The PDK used here is IHP SG13G2 with a modified .lib file: the timing, capacitance and power values were changed, while the .lef, .gds and wire RC files are unchanged. All results below are for the modified .lib, and differ from what the original PDK gives.

## config.mk

```make
export PLATFORM = ihp-sg13g2
export DESIGN_NAME = id_stage
export DESIGN_NICKNAME = d
export VERILOG_FILES = /design/src/rtl/id_stage_pkg.sv /design/src/rtl/id_register_file.sv /design/src/rtl/id_stage.sv
export SDC_FILE = /design/constraint.sdc
export NUM_CORES = 2
export LEC_CHECK = 0
export CORE_ASPECT_RATIO = 1.25
export CORE_UTILIZATION = 55
export CTS_BUF_LIST = sg13g2_buf_8
export DETAILED_ROUTE_END_ITERATION = 8
export DONT_BUFFER_PORTS = 1
export LIB_FILES = /design/modified/sg13g2_stdcell_typ_1p20V_25C.lib
export PLACE_DENSITY = 0.73
export SLEW_MARGIN = 20
export SYNTH_ARGS = -nofsm -noshare
export SYNTH_HDL_FRONTEND = slang
export SYNTH_SLANG_ARGS = --single-unit
export TNS_END_PERCENT = 10
```

## constraint.sdc

```tcl
create_clock -name clk -period 31.8 [get_ports clk]
set_input_delay 6.36 -clock clk [delete_from_list [all_inputs] [get_ports clk]]
set_output_delay 6.36 -clock clk [all_outputs]
set_load 0.01 [all_outputs]
```

## src/rtl/id_stage_pkg.sv

```systemverilog
// Shared MIPS decode definitions: opcodes, ALUOp codes and
// control-field bit positions reused by the later pipeline stages.
package id_stage_pkg;

  localparam logic [5:0] OP_RTYPE = 6'h00;
  localparam logic [5:0] OP_LW    = 6'h23;
  localparam logic [5:0] OP_SW    = 6'h2B;
  localparam logic [5:0] OP_BEQ   = 6'h04;
  localparam logic [5:0] OP_ADDI  = 6'h08;

  localparam logic [1:0] ALUOP_ADD   = 2'b00;
  localparam logic [1:0] ALUOP_SUB   = 2'b01;
  localparam logic [1:0] ALUOP_FUNCT = 2'b10;

  localparam int WB_REGWRITE = 1;
  localparam int WB_MEMTOREG = 0;
  localparam int M_BRANCH    = 2;
  localparam int M_MEMREAD   = 1;
  localparam int M_MEMWRITE  = 0;
  localparam int EX_ALUOP_HI = 3;
  localparam int EX_ALUOP_LO = 2;
  localparam int EX_REGDST   = 1;
  localparam int EX_ALUSRC   = 0;

  typedef struct packed {
    logic [1:0] wb;
    logic [2:0] m;
    logic [3:0] ex;
  } ctrl_t;

  function automatic ctrl_t decode_ctrl(input logic [5:0] op);
    ctrl_t c;
    c = '0;
    unique case (1'b1)
      (op == OP_RTYPE): c = '{2'b10, 3'b000, {ALUOP_FUNCT, 2'b10}};
      (op == OP_LW):    c = '{2'b11, 3'b010, {ALUOP_ADD, 2'b01}};
      (op == OP_SW):    c = '{2'b00, 3'b001, {ALUOP_ADD, 2'b01}};
      (op == OP_BEQ):   c = '{2'b00, 3'b100, {ALUOP_SUB, 2'b00}};
      (op == OP_ADDI):  c = '{2'b10, 3'b000, {ALUOP_ADD, 2'b01}};
      default:          c = '0;
    endcase
    return c;
  endfunction

endpackage

```

## src/rtl/id_register_file.sv

```systemverilog
// 32x32 register file, two combinational read ports, one write port,
// with same-cycle write-back bypass and r0 hard-wired to zero.
module id_register_file #(
  parameter int NUM_REGS = 32
) (
  input  logic        clk,
  input  logic        reset,
  input  logic [4:0]  i_raddr1,
  input  logic [4:0]  i_raddr2,
  output logic [31:0] o_rdata1,
  output logic [31:0] o_rdata2,
  input  logic        i_we,
  input  logic [4:0]  i_waddr,
  input  logic [31:0] i_wdata
);

  logic [31:0] r_regs [NUM_REGS];
  logic        w_wen;

  assign w_wen = i_we & (i_waddr != 5'd0);

  always_ff @(posedge clk or posedge reset) begin
    if (reset) begin
      for (int i = 0; i < NUM_REGS; i++)
        r_regs[i] <= '0;
    end else if (w_wen) begin
      r_regs[i_waddr] <= i_wdata;
    end
  end

  // Bypass lets ID see the value being written back this cycle.
  always_comb begin
    o_rdata1 = r_regs[i_raddr1];
    if (i_raddr1 == 5'd0)
      o_rdata1 = '0;
    else if (w_wen && i_waddr == i_raddr1)
      o_rdata1 = i_wdata;
  end

  always_comb begin
    o_rdata2 = r_regs[i_raddr2];
    if (i_raddr2 == 5'd0)
      o_rdata2 = '0;
    else if (w_wen && i_waddr == i_raddr2)
      o_rdata2 = i_wdata;
  end

endmodule

```

## src/rtl/id_stage.sv

```systemverilog
// MIPS instruction-decode stage: register file, control decode,
// sign extension, load-use stall and the ID/EX pipeline register.
module id_stage
  import id_stage_pkg::*;
#(
  parameter int          NUM_REGS  = 32,
  parameter logic [31:0] RESET_PC4 = 32'd0
) (
  input  logic        clk,
  input  logic        reset,
  input  logic [63:0] if_id,
  input  logic        flush,
  input  logic        wb_reg_write,
  input  logic [4:0]  wb_write_reg,
  input  logic [31:0] wb_write_data,
  output logic        stall,
  output logic [1:0]  id_ex_wb,
  output logic [2:0]  id_ex_m,
  output logic [3:0]  id_ex_ex,
  output logic [31:0] id_ex_pc4,
  output logic [31:0] id_ex_rd1,
  output logic [31:0] id_ex_rd2,
  output logic [31:0] id_ex_imm,
  output logic [4:0]  id_ex_rs,
  output logic [4:0]  id_ex_rt,
  output logic [4:0]  id_ex_rd
);

  logic [31:0] w_pc4;
  logic [31:0] w_instr;
  logic [5:0]  w_op;
  logic [4:0]  w_rs;
  logic [4:0]  w_rt;
  logic [4:0]  w_rd;
  logic [15:0] w_imm16;
  logic [31:0] w_imm;
  logic [31:0] w_rd1;
  logic [31:0] w_rd2;
  ctrl_t       w_ctrl;
  logic        w_bubble;

  assign w_pc4   = if_id[63:32];
  assign w_instr = if_id[31:0];
  assign w_op    = w_instr[31:26];
  assign w_rs    = w_instr[25:21];
  assign w_rt    = w_instr[20:16];
  assign w_rd    = w_instr[15:11];
  assign w_imm16 = w_instr[15:0];
  assign w_imm   = {{16{w_imm16[15]}}, w_imm16};
  assign w_ctrl  = decode_ctrl(w_op);

  id_register_file #(
    .NUM_REGS (NUM_REGS)
  ) u_rf (
    .clk      (clk),
    .reset    (reset),
    .i_raddr1 (w_rs),
    .i_raddr2 (w_rt),
    .o_rdata1 (w_rd1),
    .o_rdata2 (w_rd2),
    .i_we     (wb_reg_write),
    .i_waddr  (wb_write_reg),
    .i_wdata  (wb_write_data)
  );

  // rt is compared for every opcode; an occasional extra stall is fine.
  assign stall = id_ex_m[M_MEMREAD] & (id_ex_rt != 5'd0) &
                 ((id_ex_rt == w_rs) | (id_ex_rt == w_rt));

  assign w_bubble = flush | stall;

  always_ff @(posedge clk or posedge reset) begin
    if (reset) begin
      id_ex_wb  <= '0;
      id_ex_m   <= '0;
      id_ex_ex  <= '0;
      id_ex_pc4 <= RESET_PC4;
      id_ex_rd1 <= '0;
      id_ex_rd2 <= '0;
      id_ex_imm <= '0;
      id_ex_rs  <= '0;
      id_ex_rt  <= '0;
      id_ex_rd  <= '0;
    end else begin
      if (w_bubble) begin
        id_ex_wb <= '0;
        id_ex_m  <= '0;
        id_ex_ex <= '0;
      end else begin
        id_ex_wb <= w_ctrl.wb;
        id_ex_m  <= w_ctrl.m;
        id_ex_ex <= w_ctrl.ex;
      end
      id_ex_pc4 <= w_pc4;
      id_ex_rd1 <= w_rd1;
      id_ex_rd2 <= w_rd2;
      id_ex_imm <= w_imm;
      id_ex_rs  <= w_rs;
      id_ex_rt  <= w_rt;
      id_ex_rd  <= w_rd;
    end
  end

endmodule

```

## ihp-sg13g2_excerpts/config.mk

```make
# Some lines of ihp-sg13g2/config.mk
# The design's config.mk overrides what is set with ?=.
export DONT_USE_CELLS += \
sg13g2_lgcp_1 \
sg13g2_sighold \
sg13g2_slgcp_1 \
sg13g2_dfrbp_2
export IO_PLACER_V ?= Metal2
export IO_PLACER_H ?= Metal3
export CORE_MARGIN ?= 17.5
export PLACE_DENSITY ?= 0.65
export MIN_ROUTING_LAYER    ?= Metal2
export MAX_ROUTING_LAYER    ?= Metal5
```

## ihp-sg13g2_excerpts/tech.lef

```lef
# Some lines of ihp-sg13g2/lef/sg13g2_tech.lef
LAYER Metal2
  TYPE ROUTING ;
  DIRECTION VERTICAL ;
  PITCH 0.48 ;
  WIDTH 0.20 ;
END Metal2
LAYER Metal3
  TYPE ROUTING ;
  DIRECTION HORIZONTAL ;
  PITCH 0.42 ;
  WIDTH 0.20 ;
END Metal3
LAYER Metal4
  TYPE ROUTING ;
  DIRECTION VERTICAL ;
  PITCH 0.48 ;
  WIDTH 0.20 ;
END Metal4
LAYER Metal5
  TYPE ROUTING ;
  DIRECTION HORIZONTAL ;
  PITCH 0.42 ;
  WIDTH 0.20 ;
END Metal5
# Some lines of ihp-sg13g2/lef/sg13g2_stdcell.lef
SITE CoreSite
  CLASS CORE ;
  SIZE 0.48 BY 3.78 ;
END CoreSite
```

## ihp-sg13g2_excerpts/setRC.tcl

```tcl
# Some lines of ihp-sg13g2/setRC.tcl
# kohm/um and pF/um, for estimates until the routed wires are extracted.
set_layer_rc -layer Metal2 -resistance 2.53519E-03 -capacitance 1.69121E-04
set_layer_rc -layer Metal3 -resistance 1.54329E-03 -capacitance 1.82832E-04
set_layer_rc -layer Metal4 -resistance 6.31424E-04 -capacitance 1.66454E-04
set_layer_rc -layer Metal5 -resistance 6.84051E-04 -capacitance 8.57431E-05
set_wire_rc -signal -resistance 2.07259E-03 -capacitance 1.73072E-04
set_wire_rc -clock -resistance 2.48603E-03 -capacitance 1.44812E-04
```

## ihp-sg13g2_excerpts/modified/cells.lib

```liberty
/* Modified .lib (not the original IHP SG13G2 values) */
/* An excerpt, not the whole library; the values are the modified ones that the flow read. Cells:
   for some kinds of gate, the type with the most total area after synthesis. Some cells of the
   worst setup path after layout are included. Delay tables are given for some arcs of that path,
   cut to the rows and columns near its slews and loads. Where several tables fit an arc's edges,
   the slowest sets its delay; tables that set no delay on this path are left out. The other tables
   are samples, cut to their first index points. Other cells, attributes and tables are omitted. */
/* /design/modified/sg13g2_stdcell_typ_1p20V_25C.lib (modified) */
library (sg13g2_stdcell_typ_1p20V_25C) {
  delay_model : table_lookup;
  capacitive_load_unit (1,pf);
  leakage_power_unit : "1pW";
  time_unit : "1ns";
  voltage_unit : "1V";
  nom_voltage : 1.2;
  power_lut_template (POWER_7x7ds1) {
    variable_1 : input_transition_time;
    variable_2 : total_output_net_capacitance;
  }
  lu_table_template (TIMING_DELAY_7x7ds1) {
    variable_1 : input_net_transition;
    variable_2 : total_output_net_capacitance;
  }
  power_lut_template (passive_POWER_7x1ds1) {
    variable_1 : input_transition_time;
  }
  cell (sg13g2_a21oi_1) {
    area : 9.072;
    pin (Y) {
      direction : "output";
      function : "!((A1*A2)+B1)";
      max_capacitance : 0.3;
      timing () {
        related_pin : "A1";
        timing_sense : negative_unate;
        timing_type : combinational;
        cell_rise (TIMING_DELAY_7x7ds1) {
          index_1 ("0.0966, 0.174");
          index_2 ("0.001, 0.0234, 0.039");
          values ( \
            "0.0806391, 0.23439, 0.334797", \
            "0.0962776, 0.264682, 0.366367" \
          );
        }
      }
    }
    pin (A1) {
      direction : "input";
      capacitance : 0.00379754;
      rise_capacitance : 0.00376226;
      fall_capacitance : 0.00383282;
    }
    pin (A2) {
      direction : "input";
      capacitance : 0.00384236;
      rise_capacitance : 0.00390073;
      fall_capacitance : 0.00378398;
    }
    pin (B1) {
      direction : "input";
      capacitance : 0.00362665;
      rise_capacitance : 0.00371549;
      fall_capacitance : 0.00353782;
    }
  }
  cell (sg13g2_a221oi_1) {
    area : 14.5152;
    cell_leakage_power : 176.799;
    pin (Y) {
      direction : "output";
      function : "!((A1*A2)+(B1*B2)+C1)";
      max_capacitance : 0.3;
    }
    pin (A1) {
      direction : "input";
      capacitance : 0.00373785;
      rise_capacitance : 0.00370597;
      fall_capacitance : 0.00376973;
    }
    pin (A2) {
      direction : "input";
      capacitance : 0.00378311;
      rise_capacitance : 0.00384396;
      fall_capacitance : 0.00372228;
    }
    pin (B1) {
      direction : "input";
      capacitance : 0.00368491;
      rise_capacitance : 0.00367442;
      fall_capacitance : 0.00369539;
    }
    pin (B2) {
      direction : "input";
      capacitance : 0.00380594;
      rise_capacitance : 0.00388741;
      fall_capacitance : 0.00372448;
    }
    pin (C1) {
      direction : "input";
      capacitance : 0.00359843;
      rise_capacitance : 0.00369605;
      fall_capacitance : 0.00350082;
    }
  }
  cell (sg13g2_and2_1) {
    area : 9.072;
    cell_leakage_power : 86.6943;
    pin (X) {
      direction : "output";
      function : "(A*B)";
      max_capacitance : 0.3;
      timing () {
        related_pin : "A";
        timing_sense : positive_unate;
        timing_type : combinational;
        cell_rise (TIMING_DELAY_7x7ds1) {
          index_1 ("0.0186, 0.0966, 0.174");
          index_2 ("0.001, 0.0234, 0.039");
          values ( \
            "0.0404415, 0.0824, 0.109059", \
            "0.0600772, 0.102629, 0.129242", \
            "0.0729627, 0.116019, 0.142769" \
          );
        }
      }
    }
    pin (A) {
      direction : "input";
      capacitance : 0.00274596;
      rise_capacitance : 0.00274792;
      fall_capacitance : 0.002744;
    }
    pin (B) {
      direction : "input";
      capacitance : 0.00273901;
      rise_capacitance : 0.00279666;
      fall_capacitance : 0.00268136;
    }
  }
  cell (sg13g2_buf_8) {
    area : 23.5872;
    cell_leakage_power : 588.787;
    pin (X) {
      direction : "output";
      function : "A";
      max_capacitance : 2.4;
      timing () {
        related_pin : "A";
        timing_sense : positive_unate;
        timing_type : combinational;
        cell_rise (TIMING_DELAY_7x7ds1) {
          index_1 ("0.0186, 0.0966, 0.174");
          index_2 ("0.001, 0.1872, 0.312");
          values ( \
            "0.0486072, 0.111979, 0.150143", \
            "0.0815003, 0.145895, 0.183929", \
            "0.1029, 0.169003, 0.206956" \
          );
        }
      }
    }
    pin (A) {
      direction : "input";
      capacitance : 0.0131056;
      rise_capacitance : 0.0133245;
      fall_capacitance : 0.0128868;
    }
  }
  cell (sg13g2_dfrbpq_1) {
    area : 48.9888;
    cell_leakage_power : 342.046;
    pin (Q) {
      direction : "output";
      function : "IQ";
      max_capacitance : 0.3;
      timing () {
        related_pin : "CLK";
        timing_sense : non_unate;
        timing_type : rising_edge;
        cell_rise (TIMING_DELAY_7x7ds1) {
          index_1 ("0.0186, 0.0966");
          index_2 ("0.001, 0.0234");
          values ( \
            "0.0984766, 0.13958", \
            "0.122146, 0.163612" \
          );
        }
      }
    }
    pin (CLK) {
      direction : "input";
      capacitance : 0.00409913;
      rise_capacitance : 0.00439464;
      fall_capacitance : 0.00375436;
      internal_power () {
        rise_power (passive_POWER_7x1ds1) {
          index_1 ("0.0186, 0.0966");
          values ( \
            "0.0115991, 0.0111935" \
          );
        }
      }
    }
    pin (D) {
      direction : "input";
      capacitance : 0.00210104;
      rise_capacitance : 0.0020861;
      fall_capacitance : 0.00211599;
    }
    pin (RESET_B) {
      direction : "input";
      capacitance : 0.00752826;
      rise_capacitance : 0.00754295;
      fall_capacitance : 0.007516;
    }
    ff (IQ,IQN) {
      clear : "RESET_B'";
      clocked_on : "CLK";
      next_state : "D";
    }
  }
  cell (sg13g2_inv_1) {
    area : 5.4432;
    cell_leakage_power : 63.0032;
    pin (Y) {
      direction : "output";
      function : "!(A)";
      max_capacitance : 0.3;
      timing () {
        related_pin : "A";
        timing_sense : negative_unate;
        timing_type : combinational;
        cell_rise (TIMING_DELAY_7x7ds1) {
          index_1 ("0.0186, 0.0966, 0.174");
          index_2 ("0.001, 0.0234");
          values ( \
            "0.0150122, 0.0619747", \
            "0.0290784, 0.0929867", \
            "0.0361053, 0.117552" \
          );
        }
      }
    }
    pin (A) {
      direction : "input";
      capacitance : 0.00321154;
      rise_capacitance : 0.0032695;
      fall_capacitance : 0.0031536;
    }
  }
  cell (sg13g2_mux2_1) {
    area : 18.144;
    cell_leakage_power : 145.34;
    pin (X) {
      direction : "output";
      function : "(!S*A0)+(S*A1)";
      max_capacitance : 0.3;
      timing () {
        related_pin : "A0";
        timing_sense : positive_unate;
        timing_type : combinational;
        cell_rise (TIMING_DELAY_7x7ds1) {
          index_1 ("0.0186, 0.0966");
          index_2 ("0.001, 0.0234, 0.039");
          values ( \
            "0.0489904, 0.092782, 0.120308", \
            "0.0710123, 0.11501, 0.142596" \
          );
        }
      }
      internal_power () {
        related_pin : "S";
        rise_power (POWER_7x7ds1) {
          index_1 ("0.0186, 0.0966");
          index_2 ("0.001, 0.0234");
          values ( \
            "0.00771525, 0.00803876", \
            "0.00763762, 0.00794472" \
          );
        }
      }
    }
    pin (A0) {
      direction : "input";
      capacitance : 0.00319763;
      rise_capacitance : 0.00324646;
      fall_capacitance : 0.00314879;
    }
    pin (A1) {
      direction : "input";
      capacitance : 0.0033173;
      rise_capacitance : 0.00336594;
      fall_capacitance : 0.00326867;
    }
    pin (S) {
      direction : "input";
      capacitance : 0.00580786;
      rise_capacitance : 0.00586108;
      fall_capacitance : 0.00575463;
    }
  }
  cell (sg13g2_nand2b_1) {
    area : 9.072;
    cell_leakage_power : 77.1708;
    pin (Y) {
      direction : "output";
      function : "!(!A_N*B)";
      max_capacitance : 0.3;
    }
    pin (A_N) {
      direction : "input";
      capacitance : 0.00269062;
      rise_capacitance : 0.00272652;
      fall_capacitance : 0.00265471;
    }
    pin (B) {
      direction : "input";
      capacitance : 0.00363044;
      rise_capacitance : 0.00377245;
      fall_capacitance : 0.00348845;
    }
  }
  cell (sg13g2_nand3_1) {
    area : 9.072;
    pin (Y) {
      direction : "output";
      function : "!(A*B*C)";
      max_capacitance : 0.3;
      timing () {
        related_pin : "A";
        timing_sense : negative_unate;
        timing_type : combinational;
        cell_fall (TIMING_DELAY_7x7ds1) {
          index_1 ("0.174, 0.3294");
          index_2 ("0.001, 0.0234, 0.039");
          values ( \
            "0.0950529, 0.280085, 0.386029", \
            "0.120042, 0.34544, 0.461898" \
          );
        }
      }
    }
    pin (A) {
      direction : "input";
      capacitance : 0.00345572;
      rise_capacitance : 0.00349889;
      fall_capacitance : 0.00341256;
    }
    pin (B) {
      direction : "input";
      capacitance : 0.00361139;
      rise_capacitance : 0.00373789;
      fall_capacitance : 0.00348488;
    }
    pin (C) {
      direction : "input";
      capacitance : 0.003575;
      rise_capacitance : 0.0037203;
      fall_capacitance : 0.00342971;
    }
  }
  cell (sg13g2_nor2_1) {
    area : 7.2576;
    cell_leakage_power : 43.9495;
    pin (Y) {
      direction : "output";
      function : "!(A+B)";
      max_capacitance : 0.3;
    }
    pin (A) {
      direction : "input";
      capacitance : 0.00374004;
      rise_capacitance : 0.00370498;
      fall_capacitance : 0.00377509;
    }
    pin (B) {
      direction : "input";
      capacitance : 0.00359044;
      rise_capacitance : 0.00368111;
      fall_capacitance : 0.00349977;
    }
  }
  cell (sg13g2_nor3_1) {
    area : 9.072;
    pin (Y) {
      direction : "output";
      function : "!(A+B+C)";
      max_capacitance : 0.3;
      timing () {
        related_pin : "B";
        timing_sense : negative_unate;
        timing_type : combinational;
        cell_rise (TIMING_DELAY_7x7ds1) {
          index_1 ("0.0186, 0.0966");
          index_2 ("0.001, 0.0234");
          values ( \
            "0.074182, 0.280972", \
            "0.100342, 0.31085" \
          );
        }
      }
    }
    pin (A) {
      direction : "input";
      capacitance : 0.00370351;
      rise_capacitance : 0.00365326;
      fall_capacitance : 0.00375374;
    }
    pin (B) {
      direction : "input";
      capacitance : 0.00371738;
      rise_capacitance : 0.00370556;
      fall_capacitance : 0.00372921;
    }
    pin (C) {
      direction : "input";
      capacitance : 0.00356547;
      rise_capacitance : 0.0036607;
      fall_capacitance : 0.00347025;
    }
  }
  cell (sg13g2_o21ai_1) {
    area : 9.072;
    cell_leakage_power : 88.648;
    pin (Y) {
      direction : "output";
      function : "!((A1+A2)*B1)";
      max_capacitance : 0.3;
      timing () {
        related_pin : "A1";
        timing_sense : negative_unate;
        timing_type : combinational;
        cell_rise (TIMING_DELAY_7x7ds1) {
          index_1 ("0.0186, 0.0966, 0.174");
          index_2 ("0.001, 0.0234, 0.039");
          values ( \
            "0.0561469, 0.187847, 0.278027", \
            "0.0800926, 0.215067, 0.305484", \
            "0.0956626, 0.238363, 0.329111" \
          );
        }
      }
      internal_power () {
        related_pin : "B1";
        rise_power (POWER_7x7ds1) {
          index_1 ("0.0186, 0.0966");
          index_2 ("0.001, 0.0234");
          values ( \
            "0.00198506, 0.00258703", \
            "0.00180529, 0.00231037" \
          );
        }
      }
    }
    pin (A1) {
      direction : "input";
      capacitance : 0.00357384;
      rise_capacitance : 0.00367203;
      fall_capacitance : 0.00347566;
    }
    pin (A2) {
      direction : "input";
      capacitance : 0.00354104;
      rise_capacitance : 0.00373919;
      fall_capacitance : 0.00334288;
    }
    pin (B1) {
      direction : "input";
      capacitance : 0.00340221;
      rise_capacitance : 0.0034976;
      fall_capacitance : 0.00330682;
    }
  }
  cell (sg13g2_or2_1) {
    area : 9.072;
    cell_leakage_power : 59.7454;
    pin (X) {
      direction : "output";
      function : "(A+B)";
      max_capacitance : 0.3;
      timing () {
        related_pin : "A";
        timing_sense : positive_unate;
        timing_type : combinational;
        cell_rise (TIMING_DELAY_7x7ds1) {
          index_1 ("0.0186, 0.0966");
          index_2 ("0.001, 0.0234, 0.039");
          values ( \
            "0.045657, 0.0990962, 0.134277", \
            "0.0757596, 0.129623, 0.164846" \
          );
        }
      }
    }
    pin (A) {
      direction : "input";
      capacitance : 0.00274031;
      rise_capacitance : 0.00272982;
      fall_capacitance : 0.00275079;
    }
    pin (B) {
      direction : "input";
      capacitance : 0.0025498;
      rise_capacitance : 0.00260735;
      fall_capacitance : 0.00249225;
    }
  }
  cell (sg13g2_xnor2_1) {
    area : 14.5152;
    cell_leakage_power : 103.227;
    pin (Y) {
      direction : "output";
      function : "!(A^B)";
      max_capacitance : 0.3;
    }
    pin (A) {
      direction : "input";
      capacitance : 0.0062964;
      rise_capacitance : 0.00633358;
      fall_capacitance : 0.00625923;
    }
    pin (B) {
      direction : "input";
      capacitance : 0.00569891;
      rise_capacitance : 0.00572276;
      fall_capacitance : 0.00567505;
    }
  }
  cell (sg13g2_xor2_1) {
    area : 14.5152;
    pin (X) {
      direction : "output";
      function : "(A^B)";
      max_capacitance : 0.3;
      timing () {
        related_pin : "A";
        timing_sense : positive_unate;
        timing_type : combinational;
        when : "!B";
        cell_fall (TIMING_DELAY_7x7ds1) {
          index_1 ("0.0966, 0.174");
          index_2 ("0.001, 0.0234");
          values ( \
            "0.111919, 0.171964", \
            "0.130582, 0.192291" \
          );
        }
      }
    }
    pin (A) {
      direction : "input";
      capacitance : 0.0064347;
      rise_capacitance : 0.00651129;
      fall_capacitance : 0.00635811;
    }
    pin (B) {
      direction : "input";
      capacitance : 0.00575188;
      rise_capacitance : 0.00584278;
      fall_capacitance : 0.00566098;
    }
  }
}
```

# results with the modified .lib
### After elaboration in Yosys (flattened, before gate mapping)

Cells that the tools add are included.

| operators by class | value |
|---|---|
| muxes and demuxes | 17 |
| reduce and logical (&&, ||, !) cells | 8 |
| bitwise operators | 8 |
| equal/unequal tests | 8 |
| magnitude comparators | 4 |

Operator list:

| cell | number |
|---|---|
| bitwise mux 1024 bit | 1 |
| binary-select mux 32 bit (select 5 bit) | 2 |
| 2-to-1 mux 32 bit | 9 |
| demux 32 bit (select 5 bit) | 1 |
| case mux 9 bit (5 select lines) | 1 |
| equality test 5 bit | 4 |
| >= comparator 6 bit, second input constant | 3 |
| NOT 5 -> 6 bit | 3 |
| equality test 6 bit, second input constant | 2 |
| zero test 5 bit | 2 |
| nonzero test 5 bit | 2 |
| equality test 6 x 3 -> 1 bit, second input constant | 1 |
| equality test 6 x 4 -> 1 bit, second input constant | 1 |
| zero test 6 bit | 1 |
| < comparator 6 x 1 -> 1 bit, second input constant | 1 |
| 2-to-1 mux 4 bit | 1 |
| AND 1 bit | 3 |
| logical AND 1 bit | 3 |
| 2-to-1 mux 3 bit | 1 |
| 2-to-1 mux 2 bit | 1 |
| bitwise OR 1 bit | 2 |

| word-level totals | value |
|---|---|
| register bits | 1160 |

### Depth between registers and ports, before layout

| depth | value |
|---|---|
| word-level depth | 6 |
| mapped depth | 10 |
| depth with buffers taken out | 6 |

### Hierarchy

From an unflattened synthesis, not the netlist that was laid out.

| second synthesis, totals | value |
|---|---|
| cells, all modules | 4299 |
| area, all modules | 105992.0 µm² |

Modules (own cells, without submodules):

| module | area an instance (µm²) | sequential area each (µm²) | instances | cells an instance |
|---|---|---|---|---|
| id_register_file | 99159.0 | 48596.9 | 1 | 4112 |
| id_stage | 6833.0 | 6270.6 | 1 | 187 |

### Worst setup path after synthesis

OpenSTA, ideal clock, no wires.

| timing | value |
|---|---|
| path kind | input to output |
| start | in if_id[21] |
| end | out stall |
| slack | 18.523 ns |
| buffers on the path | 1 |
| data required time | 25.440 ns |
| stages on the path | 5 |
| arrival time | 6.917 ns |
| cells stage by stage | buf_4 > xor2_1 > nor3_1 > nand3_1 > a21oi_1 |

| between the ends | value |
|---|---|
| longest elaborated chain between the ends | 3 |

RTL lines:

| element | line | source |
|---|---|---|
| from (decl) | id_stage.sv:11 | `input logic [63:0] if_id,` |
| equality test 5 bit | id_stage.sv:68 | `((id_ex_rt == w_rs) \| (id_ex_rt == w_rt));` |
| bitwise OR 1 bit | id_stage.sv:68 |  |
| AND 1 bit | id_stage.sv:67 | `assign stall = id_ex_m[M_MEMREAD] & (id_ex_rt != 5'd0) &` |
| to (decl) | id_stage.sv:16 | `output logic stall,` |

Every way passes these cells.

### Worst setup path in the final report

| timing | value |
|---|---|
| start | in if_id[22] |
| end | out stall |

The elaborated chain is that of the path after synthesis.

### Cells and area after synthesis, for the excerpt's cell types

Cells by type:

| library cell | number | area (µm²) |
|---|---|---|
| dfrbpq_1 | 1120 | 54867.5 |
| mux2_1 | 1084 | 19668.1 |
| o21ai_1 | 318 | 2884.9 |
| buf_8 | 92 | 2170.0 |
| a221oi_1 | 95 | 1378.9 |
| nor2_1 | 167 | 1212.0 |
| nand2b_1 | 126 | 1143.1 |
| or2_1 | 71 | 644.1 |
| a21oi_1 | 57 | 517.1 |
| nor3_1 | 49 | 444.5 |
| nand3_1 | 23 | 208.7 |
| xnor2_1 | 10 | 145.2 |
| xor2_1 | 10 | 145.2 |
| inv_1 | 24 | 130.6 |
| and2_1 | 8 | 72.6 |
| types not in the excerpt (21) | 1125 | 21675.3 |
| total | 4379 | 107307.7 |

### Cell delays on the worst setup path of the routed design

Extracted parasitics: loads include the wires, and delays are computed at the effective capacitance, not at the whole load.

| launch | value |
|---|---|
| path kind | input to output |
| arrival at the input port | 6.3600 ns |

Arcs:

| library cell | timing arc | edge in and out | input wire delay (ns) | input slew (ns) | fanout | output load (pF) | cell delay (ns) | arrival at the output (ns) |
|---|---|---|---|---|---|---|---|---|
| xor2_1 | A to X | fall to fall | 0.0856 | 0.1712 | 1 | 0.0077 | 0.1483 | 6.5939 |
| nor3_1 | B to Y | fall to rise | 0.0001 | 0.0772 | 1 | 0.0112 | 0.1887 | 6.7827 |
| nand3_1 | A to Y | rise to fall | 0.0002 | 0.1804 | 1 | 0.0071 | 0.1472 | 6.9302 |
| a21oi_1 | A1 to Y | fall to rise | 0.0001 | 0.1152 | 3 | 0.0239 | 0.2444 | 7.1747 |

| at the end point | value |
|---|---|
| arrival time | 7.1753 ns |
| data required time | 25.4400 ns |
| slack | 18.2647 ns |

# results with the modified .lib
==> flow_summary_export.csv <==
group,metric,value,unit
pwr,p_seq_frac,0.626,
detailed_routing,first_pass_iters,5,
logic_synthesis,synth_cell_types,36,
sta,drv_fanout,2,
sta,layout_min_cycle_time,13540,ps
detailed_routing,drc,0,
logic_synthesis,netlist_top_cells_area,"dfrbpq_1 51%, mux2_1 18%, mux4_1 13%",
setup_path,cp_top_family,"simple AND/OR/NAND/NOR gates",
logic_synthesis,syn_area_per_cell,24.5,µm²
sta,tns,0,ps
clock_tree,cts_sinks,1120,
setup_path,crit_chain,"xor2_1 > nor3_1 > nand3_1 > a21oi_1",
cells_and_area,final_cell_mix,"1,120 x dfrbpq_1, 1,084 x mux2_1, 402 x buf_1",
logic_synthesis,syn-num-nets,4484,
pwr,power_switching_share,0.201,
detailed_routing,vias,38700,
sta,rsz0062_at_grt,"false",
floorplanning,die_w,430,µm
sta,fmax,73.9,MHz
floorplanning,die_area,0.227,mm²
logic_synthesis,synth_ff_type,"dfrbpq_1",
run_status,status,"finished with violations",
sta,worstMarginPinSlew,1870,ps
pwr,clock_power_share,0.270,
place,dpl.hpwl,169,mm
sta,finalHoldViolCount,0,
sta,drv_slew,0,
clock_tree,postCtsResizedCells,0,
setup_path,max_stage_delay,240,ps
global_route,grt_antenna_before_repair,2,
floorplanning,ios,258,
clock_tree,cts.htree.levels,5,
sta,timing.final.crit_share,0.426,
detailed_routing,wirelength,253,mm
setup_path,critPathLaunchType,"primary input",
pwr,switchingPower,799,µW
floorplanning,num_rows,130,
floorplanning,die_h,529,µm
clock_tree,cts_tree,"done",
cells_and_area,finish.utilization,0.559,
flow_run,maxCapViolations,1,
detailed_routing,first_iter_violations,3170,
pwr,power_leakage,5.26,µW
setup_path,path_max_fanout,154,
cells_and_area,syn2layout_area_growth,1.05,%
pwr,combPwrFrac,0.104,
global_route,use_metal4,0.0109,
clock_tree,clockBufferDepth,4,
clock_tree,cts.reportedPaths.clkPinSlew,30,ps
global_route,grt_pass1_vias,38900,
setup_path,reg2reg_setup_slack,30500,ps
floorplanning,design.core.area,0.194,mm²
setup_path,arrival,7180,ps
global_route,grt_overflow_total,0,
clock_tree,cts_buffers,189,
setup_path,cp-end-kind,"output pin",
clock_tree,hold_buffers,0,
place,port_buffers,0,
detailed_routing,viasPerCell,8.69,
global_route,grt-busiest-layer,"Metal2",
detailed_routing,ant_nets,0,
global_route,grt_max_degree,385,
pwr,vdd.ir_drop.worst,963,µV
clock_tree,post-cts-setup-buffers,0,
run_status,violations,"capacitance limit, fanout limit",
global_route,global_route.usage.metal3,0.229,
cells_and_area,final.fill_count,9293,
global_route,grtUsagemetal2,0.327,
logic_synthesis,netlist_instances,4379,
cells_and_area,antenna_cells,0,
logic_synthesis,syn_area,0.107,mm²
floorplanning,tap_cells,0,
setup_path,worstPathRequired,25440,ps
detailed_routing,routedWlPerCell,56.8,µm
setup_path,slowest_stage,"a21oi_1",
logic_synthesis,ys_ff_latch,1120,
clock_tree,clk_latency,470,ps
pwr,internal_power,3170,µW
place,gp_congestion,0.479,
logic_synthesis,ys_warn_count,1,
logic_synthesis,ys_seq_area_frac,0.511,
cells_and_area,final_common_cell,"dfrbpq_1",
sta,slew_headroom,0.253,
hold_path,min_path_type,"reg -> reg",
cells_and_area,fin_nets,4547,
clock_tree,root_buffer,"buf_8",
logic_synthesis,netlist.area_leader.share,0.511,
global_route,track_usage,0.140,
setup_path,path_buf_inv,0,
floorplanning,initial_core_util,0.553,
pwr,pwr_density_cell,36.7,mW/mm²
cells_and_area,layout-drive-gt1-share,0.0494,
sta,fin_skew,31.4,ps
sta,setup_viol,0,
setup_path,crit_type,"in -> out",
global_route,grt_pass1_wl,355,mm
logic_synthesis,synth_top_area_cell,"dfrbpq_1",
==> registers in the layout (all words and copies together) (netlist names) <==
register     count
id_ex_rd1       32
id_ex_rd         4
id_ex_wb         1
id_ex_rt         5
id_ex_rd2       32
id_ex_rs         5
u_rf.r_regs    992
id_ex_pc4       32
id_ex_imm       12
id_ex_m          2
id_ex_ex         3
==> power by group through the flow <==
stage / combinational (µW) / sequential (µW) / clock, µW
after floorplan: 373 / 2630 / 0
after global placement: 398 / 2490 / 0
after detailed placement: 401 / 2500 / 0
after CTS: 408 / 2480 / 1060
after global routing: 456 / 2510 / 1110
final: 414 / 2490 / 1070
==> path summary, 6_finish.rpt <==
kind / from / endpoint / cells after the start
worst max-delay path: if_id[22] / stall / 4
worst min-delay path: u_rf.r_regs[269]$_DFFE_PP0P_ / u_rf.r_regs[269]$_DFFE_PP0P_ / 1
worst max register to register: u_rf.r_regs[785]$_DFFE_PP0P_ / id_ex_rd1[17]$_DFF_PP0_ / 6
worst min register to register: u_rf.r_regs[269]$_DFFE_PP0P_ / u_rf.r_regs[269]$_DFFE_PP0P_ / 1
max in group asynchronous: reset / id_ex_rd2[13]$_DFF_PP0_ / 12
min in group asynchronous: reset / u_rf.r_regs[664]$_DFFE_PP0P_ / 1
==> per-stage QoR <==
step | power [µW] | area (µm²) | instances | hold WS, ps | worst slack, ps
finish | 3980 | 108000 | 4452 | 204 | 18260
global route | 4080 | 108000 | 4452 | 210 | 17840
CTS | 3950 | 108000 | 4451 | 206 | 18100
detailed placement | 2900 | 104000 | 4250 | 199 | 18150
global placement | 2890 | 104000 | 4250 | 198 | 18060
floorplan | 3000 | 107000 | 4379 | 192 | 6250
==> worst register-to-register path: stages (launching register included) <==
cell,delay (ps)
dfrbpq_1,130
nand2b_1,80
o21ai_1,80
a221oi_1,230
nor2_1,70
nor4_1,480
mux2_1,130
==> cells in the mapped netlist, types with 15 or more instances <==
master    count
nand2_1     123
a21o_1       15
mux4_1      375
nor3_1       49
buf_1       168
nor2b_1      27
or2_1        71
nand2b_1    126
buf_8        92
a221oi_1     95
a21oi_1      57
nor2_1      167
a22oi_1      35
mux2_1     1084
dfrbpq_1   1120
inv_1        24
nor4_1       62
nand3_1      23
buf_4       103
buf_2       164
o21ai_1     318
==> cell type report <==
type	instances	area, µm²	area share
Sequential cell	1120	54900	0.506
Multi-Input combinational cell	2703	45800	0.422
Clock buffer	201	4740	0.0437
Timing Repair Buffer	403	2940	0.0271
Inverter	25	138	0.00127
==> cells by family after synthesis <==
kind of cell / synth area share
AOI/OAI and AO/OA: 0.0499
xor gates and xnor gates: 0.00271
buffers and inverters: 0.0624
DFF: 0.511
muxes: 0.316
and+or+nand+nor: 0.0573
==> routing by layer <==
| metal | vias up | routed length (µm) |
|---|---|---|
| Metal1 | 17600 | - |
| Metal2 | 19300 | 120000 |
| Metal3 | 1684 | 116000 |
| Metal4 | 61 | 16200 |
| Metal5 | - | 661 |
No activity file was read; power rests on OpenSTA's default activity.
